### src/rtl/a2d_spi_resp.sv
// a2d_spi_resp
//   SPI responder standing in for an 8-channel, 12-bit A2D converter.
//   Each 16-bit transaction shifts out, MSB first, {4'h0, sample} of the
//   channel latched by the previous transaction. At the same time it captures
//   a new channel command from MOSI.
//
// Parameters
//   SYNC_STAGES  flops per SCLK/SS_n/MOSI synchronizer (>= 2)
//
// Ports
//   clk        system clock, all state on posedge
//   rst_n      asynchronous active-low reset
//   SS_n       active-low slave select from the master
//   SCLK       serial clock from the master (idles high)
//   MOSI       command data, MSB first
//   MISO       result data, MSB first, 0 while SS_n is high
//   ch_data    channel n sample = ch_data[12n+11:12n]
//   cmd_rdy    one-clk pulse when a complete 16-bit command is accepted
//   last_chnl  channel latched by the most recent accepted command
//   err        sticky protocol error (only with A2D_RESP_CHK_EN defined)
//   state_dbg  current FSM state (0 = IDLE, 1 = ACTIVE)
//
// Handshake: there is no valid/ready pair here. A transaction is framed by
// SS_n low. Data moves on synchronized SCLK edges: the master samples MISO
// on rise and this block shifts MISO on fall. A completed command is
// signalled by cmd_rdy, which is a pulse that has no back-pressure.
//
// Optional build macro: A2D_RESP_CHK_EN enables the protocol checker
// that drives err.
module a2d_spi_resp #(
  parameter int SYNC_STAGES = 2
) (
  input  logic        clk,
  input  logic        rst_n,
  input  logic        SS_n,
  input  logic        SCLK,
  input  logic        MOSI,
  output logic        MISO,
  input  logic [95:0] ch_data,
  output logic        cmd_rdy,
  output logic [2:0]  last_chnl,
  output logic        err,
  output logic        state_dbg
);

  typedef enum logic {IDLE = 1'b0, ACTIVE = 1'b1} state_t;

  state_t state, state_nxt;

  logic [SYNC_STAGES-1:0] sclk_sync, ss_sync, mosi_sync;
  logic        sclk_prev;
  logic        sclk_s, ss_s, mosi_s;
  logic        sclk_rise, sclk_fall;

  logic [15:0] tx_shft, rx_shft;
  logic [4:0]  bit_cnt;
  logic        first_fall;

  logic        load, rise_en, fall_en, done;
  logic        cmd_ok;
  logic [6:0]  sel_base;
  logic [11:0] sel_sample;

  // Synchronizers. SCLK and SS_n reset to their idle (high) level so that
  // no edge is seen at reset release.
  always_ff @(posedge clk or negedge rst_n) begin
    if (!rst_n) begin
      sclk_sync <= '1;
      ss_sync   <= '1;
      mosi_sync <= '0;
      sclk_prev <= 1'b1;
    end else begin
      sclk_sync <= {sclk_sync[SYNC_STAGES-2:0], SCLK};
      ss_sync   <= {ss_sync[SYNC_STAGES-2:0], SS_n};
      mosi_sync <= {mosi_sync[SYNC_STAGES-2:0], MOSI};
      sclk_prev <= sclk_s;
    end
  end

  assign sclk_s    = sclk_sync[SYNC_STAGES-1];
  assign ss_s      = ss_sync[SYNC_STAGES-1];
  assign mosi_s    = mosi_sync[SYNC_STAGES-1];
  assign sclk_rise = sclk_s & ~sclk_prev;
  assign sclk_fall = ~sclk_s & sclk_prev;

  always_ff @(posedge clk or negedge rst_n) begin
    if (!rst_n) state <= IDLE;
    else        state <= state_nxt;
  end

  // SS_n rising ends the transaction and masks any SCLK edge in that clk.
  always_comb begin
    state_nxt = state;
    load      = 1'b0;
    rise_en   = 1'b0;
    fall_en   = 1'b0;
    done      = 1'b0;
    case (state)
      IDLE: begin
        if (!ss_s) begin
          state_nxt = ACTIVE;
          load      = 1'b1;
        end
      end
      ACTIVE: begin
        if (ss_s) begin
          state_nxt = IDLE;
          done      = 1'b1;
        end else begin
          rise_en = sclk_rise;
          fall_en = sclk_fall;
        end
      end
      default: state_nxt = IDLE;
    endcase
  end

  assign state_dbg  = state;
  assign sel_base   = {4'd0, last_chnl} * 7'd12;
  assign sel_sample = ch_data[sel_base +: 12];
  assign cmd_ok     = done && (bit_cnt == 5'd16);

  always_ff @(posedge clk or negedge rst_n) begin
    if (!rst_n) begin
      tx_shft    <= '0;
      rx_shft    <= '0;
      bit_cnt    <= '0;
      first_fall <= 1'b0;
      last_chnl  <= '0;
      cmd_rdy    <= 1'b0;
    end else begin
      cmd_rdy <= cmd_ok;
      if (cmd_ok) last_chnl <= rx_shft[13:11];
      if (load) begin
        // Sample is frozen here, so later ch_data changes are not seen.
        tx_shft    <= {4'h0, sel_sample};
        bit_cnt    <= '0;
        first_fall <= 1'b1;
      end
      if (rise_en) begin
        rx_shft <= {rx_shft[14:0], mosi_s};
        if (bit_cnt != 5'd31) bit_cnt <= bit_cnt + 5'd1;
      end
      if (fall_en) begin
        // The first fall precedes the first sample, and the MSB is already out.
        if (first_fall) first_fall <= 1'b0;
        else            tx_shft    <= {tx_shft[14:0], 1'b0};
      end
    end
  end

  assign MISO = ~SS_n & tx_shft[15];

`ifdef A2D_RESP_CHK_EN
  logic err_q;
  always_ff @(posedge clk or negedge rst_n) begin
    if (!rst_n) err_q <= 1'b0;
    else if (done && ((bit_cnt != 5'd16) || (rx_shft[15:14] != 2'b00) ||
                      (rx_shft[10:0] != 11'd0)))
      err_q <= 1'b1;
  end
  assign err = err_q;
`else
  logic unused_rsvd;
  assign unused_rsvd = ^{rx_shft[15:14], rx_shft[10:0]};
  assign err = 1'b0;
`endif

endmodule

### config.mk
export PLATFORM = asap7
export DESIGN_NAME = a2d_spi_resp
export DESIGN_NICKNAME = d
export VERILOG_FILES = /design/src/rtl/a2d_spi_resp.sv
export SDC_FILE = /design/constraint.sdc
export NUM_CORES = 1
export LEC_CHECK = 0
export ABC_AREA = 1
export BUFFER_PORTS_ARGS = -buffer_cell BUFx2_ASAP7_75t_R
export CAP_MARGIN = 25
export CORE_MARGIN = 2
export CORE_UTILIZATION = 55
export CORNER = BC
export CTS_CLUSTER_SIZE = 12
export DETAILED_ROUTE_END_ITERATION = 6
export GPL_ROUTABILITY_DRIVEN = 0
export PLACE_DENSITY = 0.93
export REMOVE_ABC_BUFFERS = 1
export SLEW_MARGIN = 20
export SYNTH_ARGS = -nofsm -noshare
export SYNTH_HDL_FRONTEND = slang
export SYNTH_SLANG_ARGS = --single-unit
### constraint.sdc
# times in ps, capacitances in fF
create_clock -name clk -period 220 [get_ports clk]
set_clock_uncertainty 10 [all_clocks]
set_input_delay 0 -clock clk [delete_from_list [all_inputs] [get_ports clk]]
set_output_delay 0 -clock clk [all_outputs]
set_load 10 [all_outputs]
=== Word-level counts from Yosys, hierarchy flattened ===
Cells that the tools add are included.
W data, S select, Z words.

* Output and inout bits: 7
* Bits in registers: 48
* Word-level logic and storage cells: 40
* Input bits: 101

* Multiplexer cells: 17
* Shift-type cells: 1
* Add/subtract/negate cells: 1
* Reduce and logical (&&, ||, !) cells: 1
* Eq/ne operators: 2
* Bitwise logic cells: 6
* $mul: 1

{| class="wikitable"
|+ Operators with widths
! kind !! number
|-
| $shiftx A96 B8 Y12 || 1
|-
| $mux W16 || 3
|-
| $mux W5 || 3
|-
| $mux W1 || 11
|-
| $add A5 B1 Y5 const B || 1
|-
| $eq A5 B5 Y1 const B || 1
|-
| $mul A3 B2 Y5 const B || 1
|-
| $ne A5 B5 Y1 const B || 1
|-
| $and A1 B1 Y1 || 3
|-
| $not A1 Y1 || 3
|-
| $logic_and A1 B1 Y1 || 1
|}

=== Longest topological paths before layout ===
Gate-level depths: netlist of run 1.

* Word-level depth: 5
* Depth in mapped cells: 8
* Mapped depth without buffers: 6

=== Worst setup path before layout of run 1 ===
Ideal clock, no wire load.

* Path type: reg-to-reg
* From: register state (netlist: state_dbg)
* To: register last_chnl[2]
* Period minus slack after synthesis: 176.0 ps
* Arrival: 150.8 ps
* Cell stages (with the launch flop): 7
* Setup time: 15.2 ps
* Data required time: 194.8 ps
* Path buffers: 1
* Setup slack: 44.0 ps
* Path through: DFFASRHQNx1 INVx3 AND3x1 AND3x1 BUFx4f NOR2x1 AOI21x1

* Cells in the longest elaborated chain, start to end: 2

{| class="wikitable"
|+ Ends and longest elaborated chain
! item !! line !! text
|-
| start: declaration || 48 || <nowiki>state_t state, state_nxt;</nowiki>
|-
| start signal: assignment || 88 || <nowiki>else state <= state_nxt;</nowiki>
|-
| $mux W1 || 98 || <nowiki>case (state)</nowiki>
|-
| $logic_and A1 B1 Y1 || 121 || <nowiki>assign cmd_ok = done && (bit_cnt == 5'd16);</nowiki>
|-
| net cmd_ok || 60 || <nowiki>logic cmd_ok;</nowiki>
|-
| end signal: assignment || 133 || <nowiki>if (cmd_ok) last_chnl <= rx_shft[13:11];</nowiki>
|-
| end: declaration || 41 || <nowiki>output logic [2:0] last_chnl,</nowiki>
|}

The timed path passes the listed nets, and every way through them passes these cells.
A chain may end at the register's enable or synchronous reset.

=== Worst setup path after layout of run 1 ===
* From: register last_chnl[0]
* To: register tx_shft[0]

* Cells in the longest elaborated chain, start to end: 5

{| class="wikitable"
|+ Ends and longest elaborated chain
! item !! line !! text
|-
| $mul A3 B2 Y5 * || 119 || <nowiki>assign sel_base = {4'd0, last_chnl} * 7'd12;</nowiki>
|-
| $shiftx A96 B8 Y12 * || 120 || <nowiki>assign sel_sample = ch_data[sel_base +: 12];</nowiki>
|-
| $mux W16 * || 134 || <nowiki>if (load) begin</nowiki>
|-
| $mux W16 || 146 || <nowiki>if (first_fall) first_fall <= 1'b0;</nowiki>
|-
| $mux W16 * || 144 || <nowiki>if (fall_en) begin</nowiki>
|-
| end signal: assignment || 136 || <nowiki>tx_shft <= {4'h0, sel_sample};</nowiki>
|-
| end signal: assignment || 147 || <nowiki>else tx_shft <= {tx_shft[14:0], 1'b0};</nowiki>
|-
| end: declaration || 55 || <nowiki>logic [15:0] tx_shft, rx_shft;</nowiki>
|}

Mark *: on every way between the ends. The rest lies on a longest branch, timed or not.

==> run summary, run 1 <==
• 92.4 um2 — CORE AREA
• 192 um2 — DIE AREA
• 4,806 — number of global-route vias before repair
• 5,296 — routed vias
• 222 ps — minimum clock period after layout
• 0 — max capacitance violation total
• 0 — post-route antenna net violation count
• 1 — synth warn
• 106 — number of I/O port buffers
• 5880 uV — worst IR drop on VDD
• 282 um — routed wl M4
• 0 — sum of overflow across all layers after global routing
• tx_shft[0] — capture instance of the worst register-to-register path
• 1.71 mm — final wirelength
• 13.9 um — chip width
• 0.578 — effective utilization at floorplan
• tx_shft[5] — capture endpoint of the worst hold path
• compound AO/OA/AOI/OAI gates — dominant combinational cell family by area after synthesis
• 0.320 — compound-cell area share of the yosys netlist
• 0 — DRC violation count after routing
• 955 um — DPL Wire Length
• 115 — number of violations reported at the end of detailed-routing iteration 0
• last_chnl[0] — launch point of the worst reg-to-reg path
• 0.0938 — GRT Util Overall
• 0 — antenna diode count
• -1.92 ps — worst-case setup margin in the final layout
• 0 — adder-cell share of the synthesized area
• register — startpoint kind of the worst setup timing path
• 2.20 um — routed length per placed instance
• 29.0 um2 — multi-input gate area in the final layout
• 48 — number of clock sinks
• 420 — Cells after Synth
• 6.83 — number of vias per cell
• hold timing, setup timing — failing checks
• 805 — count of nets after finishing
• 18.2 um2 — total area of sequential cells
• 63 — pin count of the biggest net entering global routing
• 31 — maximum fanout along the worst path
• 13.9 um — floorplan die height
• 8 — worst hold stages
• 4510 MHz — maximum frequency from static timing analysis
• 43.1 nW — static leakage
• -0.574 ps — final hold slack
• 35 — number of rows created at floorplan
• 0.222 — simple logic cell fraction of the synthesized area
• 2 — deepest level of the CTS H-tree
• 861 um — length of routed M3 wiring
• 2.39 mm — global-route wire length before repair
• 4 — first-pass iteration count of the detailed router
• 0.570 — worst slew slack as a fraction of its limit
• ch_data[53] — origin of the worst min-delay path
• 45 ps — Clock Latency Late Sink
• 138 ps — worst slew pin tran
• register — Critical Path Sink Type
• 1 — final setup fails
• 2 — largest buffer count on any clock path
• 53.4 um2 — Syn Std Cell Area
• 0 — share of the synthesized netlist area taken by xor and xnor gates
• 0.341 — part of the Yosys area used for sequential elements
• -1.92 ps — setup TNS
• 457 um — M2 WL
• 9 — worst reg2reg path depth
• finished with violations — result of the run
• 39.9% — growth of design area from synthesis to finish
• 30.2 ps — Setup WS pre-CTS
• -2 ps — slack of the worst reg-to-reg path
• 108 — number of placed I/O pins
• input pin to register — kind of path behind the tightest hold check
• 1.01 — Final period util
• 0.127 um2 — Synth Area per Inst
• 0 — max-slew violation count
• 242 ps — critical path required time
• 2 — number of hold violations in the final report
• 337 — layout filler cell count
• 29 — number of distinct standard cells referenced by the synthesized netlist
• 0.452 — share of layout cells above drive strength 1
• 5 — total clock buffers created by CTS
• 10,700 nW/um2 — power per standard cell area
• BUFx2_ASAP7_75t_R — master cell of the clock root buffer
• register to register — WS Path Type
• done — clock tree from TritonCTS
• 244 ps — data arrival at the endpoint of the critical path
• 0.809 — end-of-flow core utilization
• 32 ps — clk slew on worst S/H paths
• 48 — synthesized flop and latch total
[kinds of logic (layout without fill, tap and decap cells)]
family / after synthesis / after routing
other: 2 / 49
buffers and inverters: 87 / 325
AOI/OAI and AO/OA: 151 / 151
and+or+nand+nor: 132 / 132
DFF: 48 / 48
[synthesized netlist by cell type, drive strengths merged]
master,count,area share
NAND2,44,0.073
OA21,26,0.050
OR2,1,0.0016
OR3,1,0.0016
AOI21,72,0.16
TIEHI,1,0.00082
AO21,6,0.0098
AND2,14,0.023
BUF,30,0.065
OAI21,46,0.10
AND3,14,0.023
OAI22,1,0.0027
NOR2,53,0.088
OR4,2,0.0041
AND4,1,0.0019
NAND3,2,0.0060
TIELO,1,0.00082
INV,57,0.050
DFFASRHQN,48,0.34
[timing repair]
action / 4_1_cts / 5_1_grt
hold endpoints to repair: 53 / 9
setup buffers: 0 / 3
setup endpoints to repair: 0 / 12
hold buffers: 128 / 10
resized for setup: 0 / 2
[cell usage in the layout, fill, tap and decap left out, types with 2 or more instances in the layout]
master,synthesis,final
NAND2x1_ASAP7_75t_R,43,42
TIEHIx1_ASAP7_75t_R,1,48
BUFx3_ASAP7_75t_R,8,14
OAI21x1_ASAP7_75t_R,46,46
INVx3_ASAP7_75t_R,2,3
INVx1_ASAP7_75t_R,51,51
OA21x2_ASAP7_75t_R,26,26
AOI21x1_ASAP7_75t_R,72,72
INVx2_ASAP7_75t_R,2,2
AND3x1_ASAP7_75t_R,14,14
DFFASRHQNx1_ASAP7_75t_R,48,48
INVx5_ASAP7_75t_R,2,2
NAND2x2_ASAP7_75t_R,1,2
AO21x1_ASAP7_75t_R,6,6
AND2x2_ASAP7_75t_R,14,14
NOR2x1_ASAP7_75t_R,52,52
BUFx6f_ASAP7_75t_R,6,2
BUFx2_ASAP7_75t_R,9,248
NAND3x1_ASAP7_75t_R,2,2
[per-layer routing]
metal,vias up,track usage,share of wire
M1,1864,-,-
M4,96,0.0467,0.17
M6,0,0,0
M3,575,0.197,0.50
M5,6,0.0345,0.061
M2,2755,0.179,0.27
M7,-,0,0
[flip-flops by register name (all words and copies together), names as in the netlist]
name        count
cmd_rdy         1
sclk_prev       1
last_chnl       3
rx_shft        14
state_dbg       1
bit_cnt         5
mosi_sync       2
ss_sync         2
sclk_sync       2
first_fall      1
tx_shft        16
[report_power, final]
part	leakage [nW]	internal (mW)	switching [mW]	total, mW
clock	0.538	0.0705	0.112	0.183
sequential	5.47	0.320	0.0408	0.361
combinational	37.1	0.126	0.129	0.255
[stage by stage]
stage | cells | hold WS [ps] | cell area (um2) | power, mW
3_5_place_dp | 627 | -8.72 | 63.4 | 0.565
2_1_floorplan | 437 | -35.8 | 52.0 | 0.495
4_1_cts | 763 | -3.26 | 73.5 | 0.774
6_report | 775 | -0.574 | 74.8 | 0.799
5_1_grt | 775 | -1.40 | 74.8 | 0.818
3_3_place_gp | 627 | -8.84 | 63.4 | 0.559
[final cells by class]
| cell class | instances | share of cell area |
|---|---|---|
| multi-input combinational | 283 | 0.388 |
| clock buffer | 7 | 0.00897 |
| tie | 49 | 0.0287 |
| tap | 70 | 0.0273 |
| clock inverter | 1 | 0.000975 |
| sequential | 48 | 0.243 |
| inverter | 57 | 0.0361 |
| timing repair buffer | 260 | 0.266 |
[critical path, cell delays in order, from the launching register on]
cell and delay [ps]:
DFFASRHQNx1_ASAP7_75t_R 47, BUFx6f_ASAP7_75t_R 17, BUFx24_ASAP7_75t_R 19, OA21x2_ASAP7_75t_R 28
OAI21x1_ASAP7_75t_R 10, BUFx2_ASAP7_75t_R 18, NAND2x1_ASAP7_75t_R 7, BUFx2_ASAP7_75t_R 15
OAI21x1_ASAP7_75t_R 9, AOI21x1_ASAP7_75t_R 10
[worst max path at each step]
stage / from / endpoint / depth (start not counted)
4_1_cts: last_chnl[0] / tx_shft[2] / 9
3_5_place_dp: last_chnl[0] / tx_shft[7] / 6
3_3_place_gp: last_chnl[0] / tx_shft[8] / 6
5_1_grt: last_chnl[0] / tx_shft[8] / 10
2_1_floorplan: last_chnl[0] / tx_shft[1] / 6
6_report: last_chnl[0] / tx_shft[0] / 9
Power figures use the tool's default switching activity.
==> inputs of run 2 (changes only) <==
Settings changed: CTS_BUF_LIST set to BUFx16f_ASAP7_75t_R, MAX_ROUTING_LAYER set to M5.
==> run summary, run 2 (synthesis results as in run 1) <==
• 0 — number of hold violations in the final report
• 54 ps — maximum cell stage delay along the critical path
• BUFx2_ASAP7_75t_R — commonest non-fill, non-tap cell in the layout
• 48 — number of clock sinks
• 759 — count of nets after finishing
• 729 — Layout Cells excl Fill
• 35 — number of rows created at floorplan
• 92.4 um2 — CORE AREA
• 6.42 — number of vias per cell
• 13.9 um — floorplan die height
• tx_shft — most flop-heavy register
• 1.41 mm — final wirelength
• 0 — final setup fails
• 41.9 nW — static leakage
• 0 — sum of overflow across all layers after global routing
• 691 um — length of routed M3 wiring
• 0.413 — share of layout cells above drive strength 1
• 943 um — DPL Wire Length
• 33 ps — Clock Latency Late Sink
• 4,580 — number of global-route vias before repair
• BUFx16f_ASAP7_75t_R — master cell of the clock root buffer
• done — clock tree from TritonCTS
• register — startpoint kind of the worst setup timing path
• 400 um — M2 WL
• 217 ps — minimum clock period after layout
• 0 — DRC violation count after routing
• 4,682 — routed vias
• 2 — largest buffer count on any clock path
• 63 — pin count of the biggest net entering global routing
• 0.578 — effective utilization at floorplan
• 10 ps — clk slew on worst S/H paths
• 0.113 — GRT Util Overall
• 63.4 um2 — post-place instance area
• 4600 MHz — maximum frequency from static timing analysis
• 0 — number of gates given a new drive strength after cts
• 225 ps — data arrival at the endpoint of the critical path
• 0.784 — end-of-flow core utilization
• 2.19 mm — global-route wire length before repair
• input pin to register — kind of path behind the tightest hold check
• 0 — antenna diode count
• 16 — max reg flops
• register to register — WS Path Type
• register — Critical Path Sink Type
• 0 — post-route antenna net violation count
• BUFx24 > OA21x2 > OAI21x1 > BUFx2 > NAND2x1 > NAND2x1 > BUFx2 > AOI21x1 — sequence of cells on the critical path
• 72.4 um2 — total non-filler cell area in the finished layout
• 31 — maximum fanout along the worst path
• 108 — number of placed I/O pins
• 2.31 ps — final hold slack
• 1.94 um — routed length per placed instance
• 13,100 nW/um2 — power per standard cell area
• DFFASRHQNx1_ASAP7_75t_R — Worst path slowest cell
• 5 — total clock buffers created by CTS
• 0 — max capacitance violation total
• 35.5% — growth of design area from synthesis to finish
• 92 — number of violations reported at the end of detailed-routing iteration 0
• 192 um2 — DIE AREA
• 2 — first-pass iteration count of the detailed router
• 227 ps — critical path required time
• 2 — deepest level of the CTS H-tree
• complete, no violations — result of the run
• 0 — max-slew violation count
• 113 ps — worst slew pin tran
• 0.646 — worst slew slack as a fraction of its limit
• tx_shft: 16 flops, rx_shft: 14 flops, bit_cnt: 5 flops — largest registers in the final layout
• 233 um — routed wl M4
• 627 — Placed Cells incl. Taps
• 10,800 uV — worst IR drop on VDD
• 13.9 um — chip width
• 106 — number of I/O port buffers
• 0.988 — Final period util
• M5 — top routing layer used
• 198 x BUFx2_ASAP7_75t_R, 72 x AOI21x1_ASAP7_75t_R, 52 x NOR2x1_ASAP7_75t_R — leading cell types in the layout, fill and taps excluded
run 2: cell count changes in the layout (fill, tap and decap cells not counted), sizes merged:
cell / previous run / this run
BUF: 267 / 219
INV: 58 / 60
run 2: final cells by class:
type | count | area [um2]
inverters | 57 | 2.70
clock buffers | 5 | 1.60
repair buffers | 214 | 16.5
fillers | 360 | 20.0
flip-flops and latches | 48 | 18.2
tie cells | 49 | 2.14
multi-input cells | 283 | 29.0
well taps | 70 | 2.04
clock inverters | 3 | 0.262
run 2: through the flow:
| step | TNS, ps | total power, mW | setup WS [ps] |
|---|---|---|---|
| 2_1_floorplan | -2321 | 0.495 | -180 |
| 3_3_place_gp | 0 | 0.559 | 32.2 |
| 3_5_place_dp | 0 | 0.564 | 30.3 |
| 4_1_cts | 0 | 0.945 | 5.14 |
| 5_1_grt | -4.93 | 0.974 | -1.79 |
| 6_report | 0 | 0.951 | 2.63 |
run 2: critical path, delay by kind of cell (launching register included):
kind | cells | cell delay [ps]
and+or+nand+nor | 2 | 16
AOI/OAI and AO/OA | 3 | 43
DFF | 1 | 54
buffers and inverters | 3 | 58
run 2: power breakdown:
group	switching [mW]	internal, mW
Combinational	0.118	0.113
Clock	0.140	0.216
Sequential	0.0401	0.324
Total	0.299	0.652
run 2: what timing repair did:
action / in CTS / in global routing
endpoints found under the setup margin: 0 / 12
hold endpoints to repair: 48 / 0
setup buffers: 0 / 2
hold buffers: 92 / 0
run 2: worst paths after layout:
kind	from	to	slack, ps	cells past startpoint
setup / recovery	last_chnl[0]	tx_shft[11]	3	8
hold / removal	ch_data[5]	tx_shft[5]	2	6
setup reg to reg	last_chnl[0]	tx_shft[11]	3	8
hold reg to reg	ss_sync[0]	ss_sync[1]	22	1
max in group asynchronous	rst_n	bit_cnt[3]	147	5
min in group asynchronous	rst_n	last_chnl[1]	5	5
run 2: per-layer routing:
| metal | track usage | vias up |
|---|---|---|
| M1 | - | 1772 |
| M2 | 0.166 | 2422 |
| M3 | 0.178 | 425 |
| M4 | 0.0449 | 63 |
| M5 | 0.0355 | 0 |
| M6 | - | 0 |
| M7 | - | - |
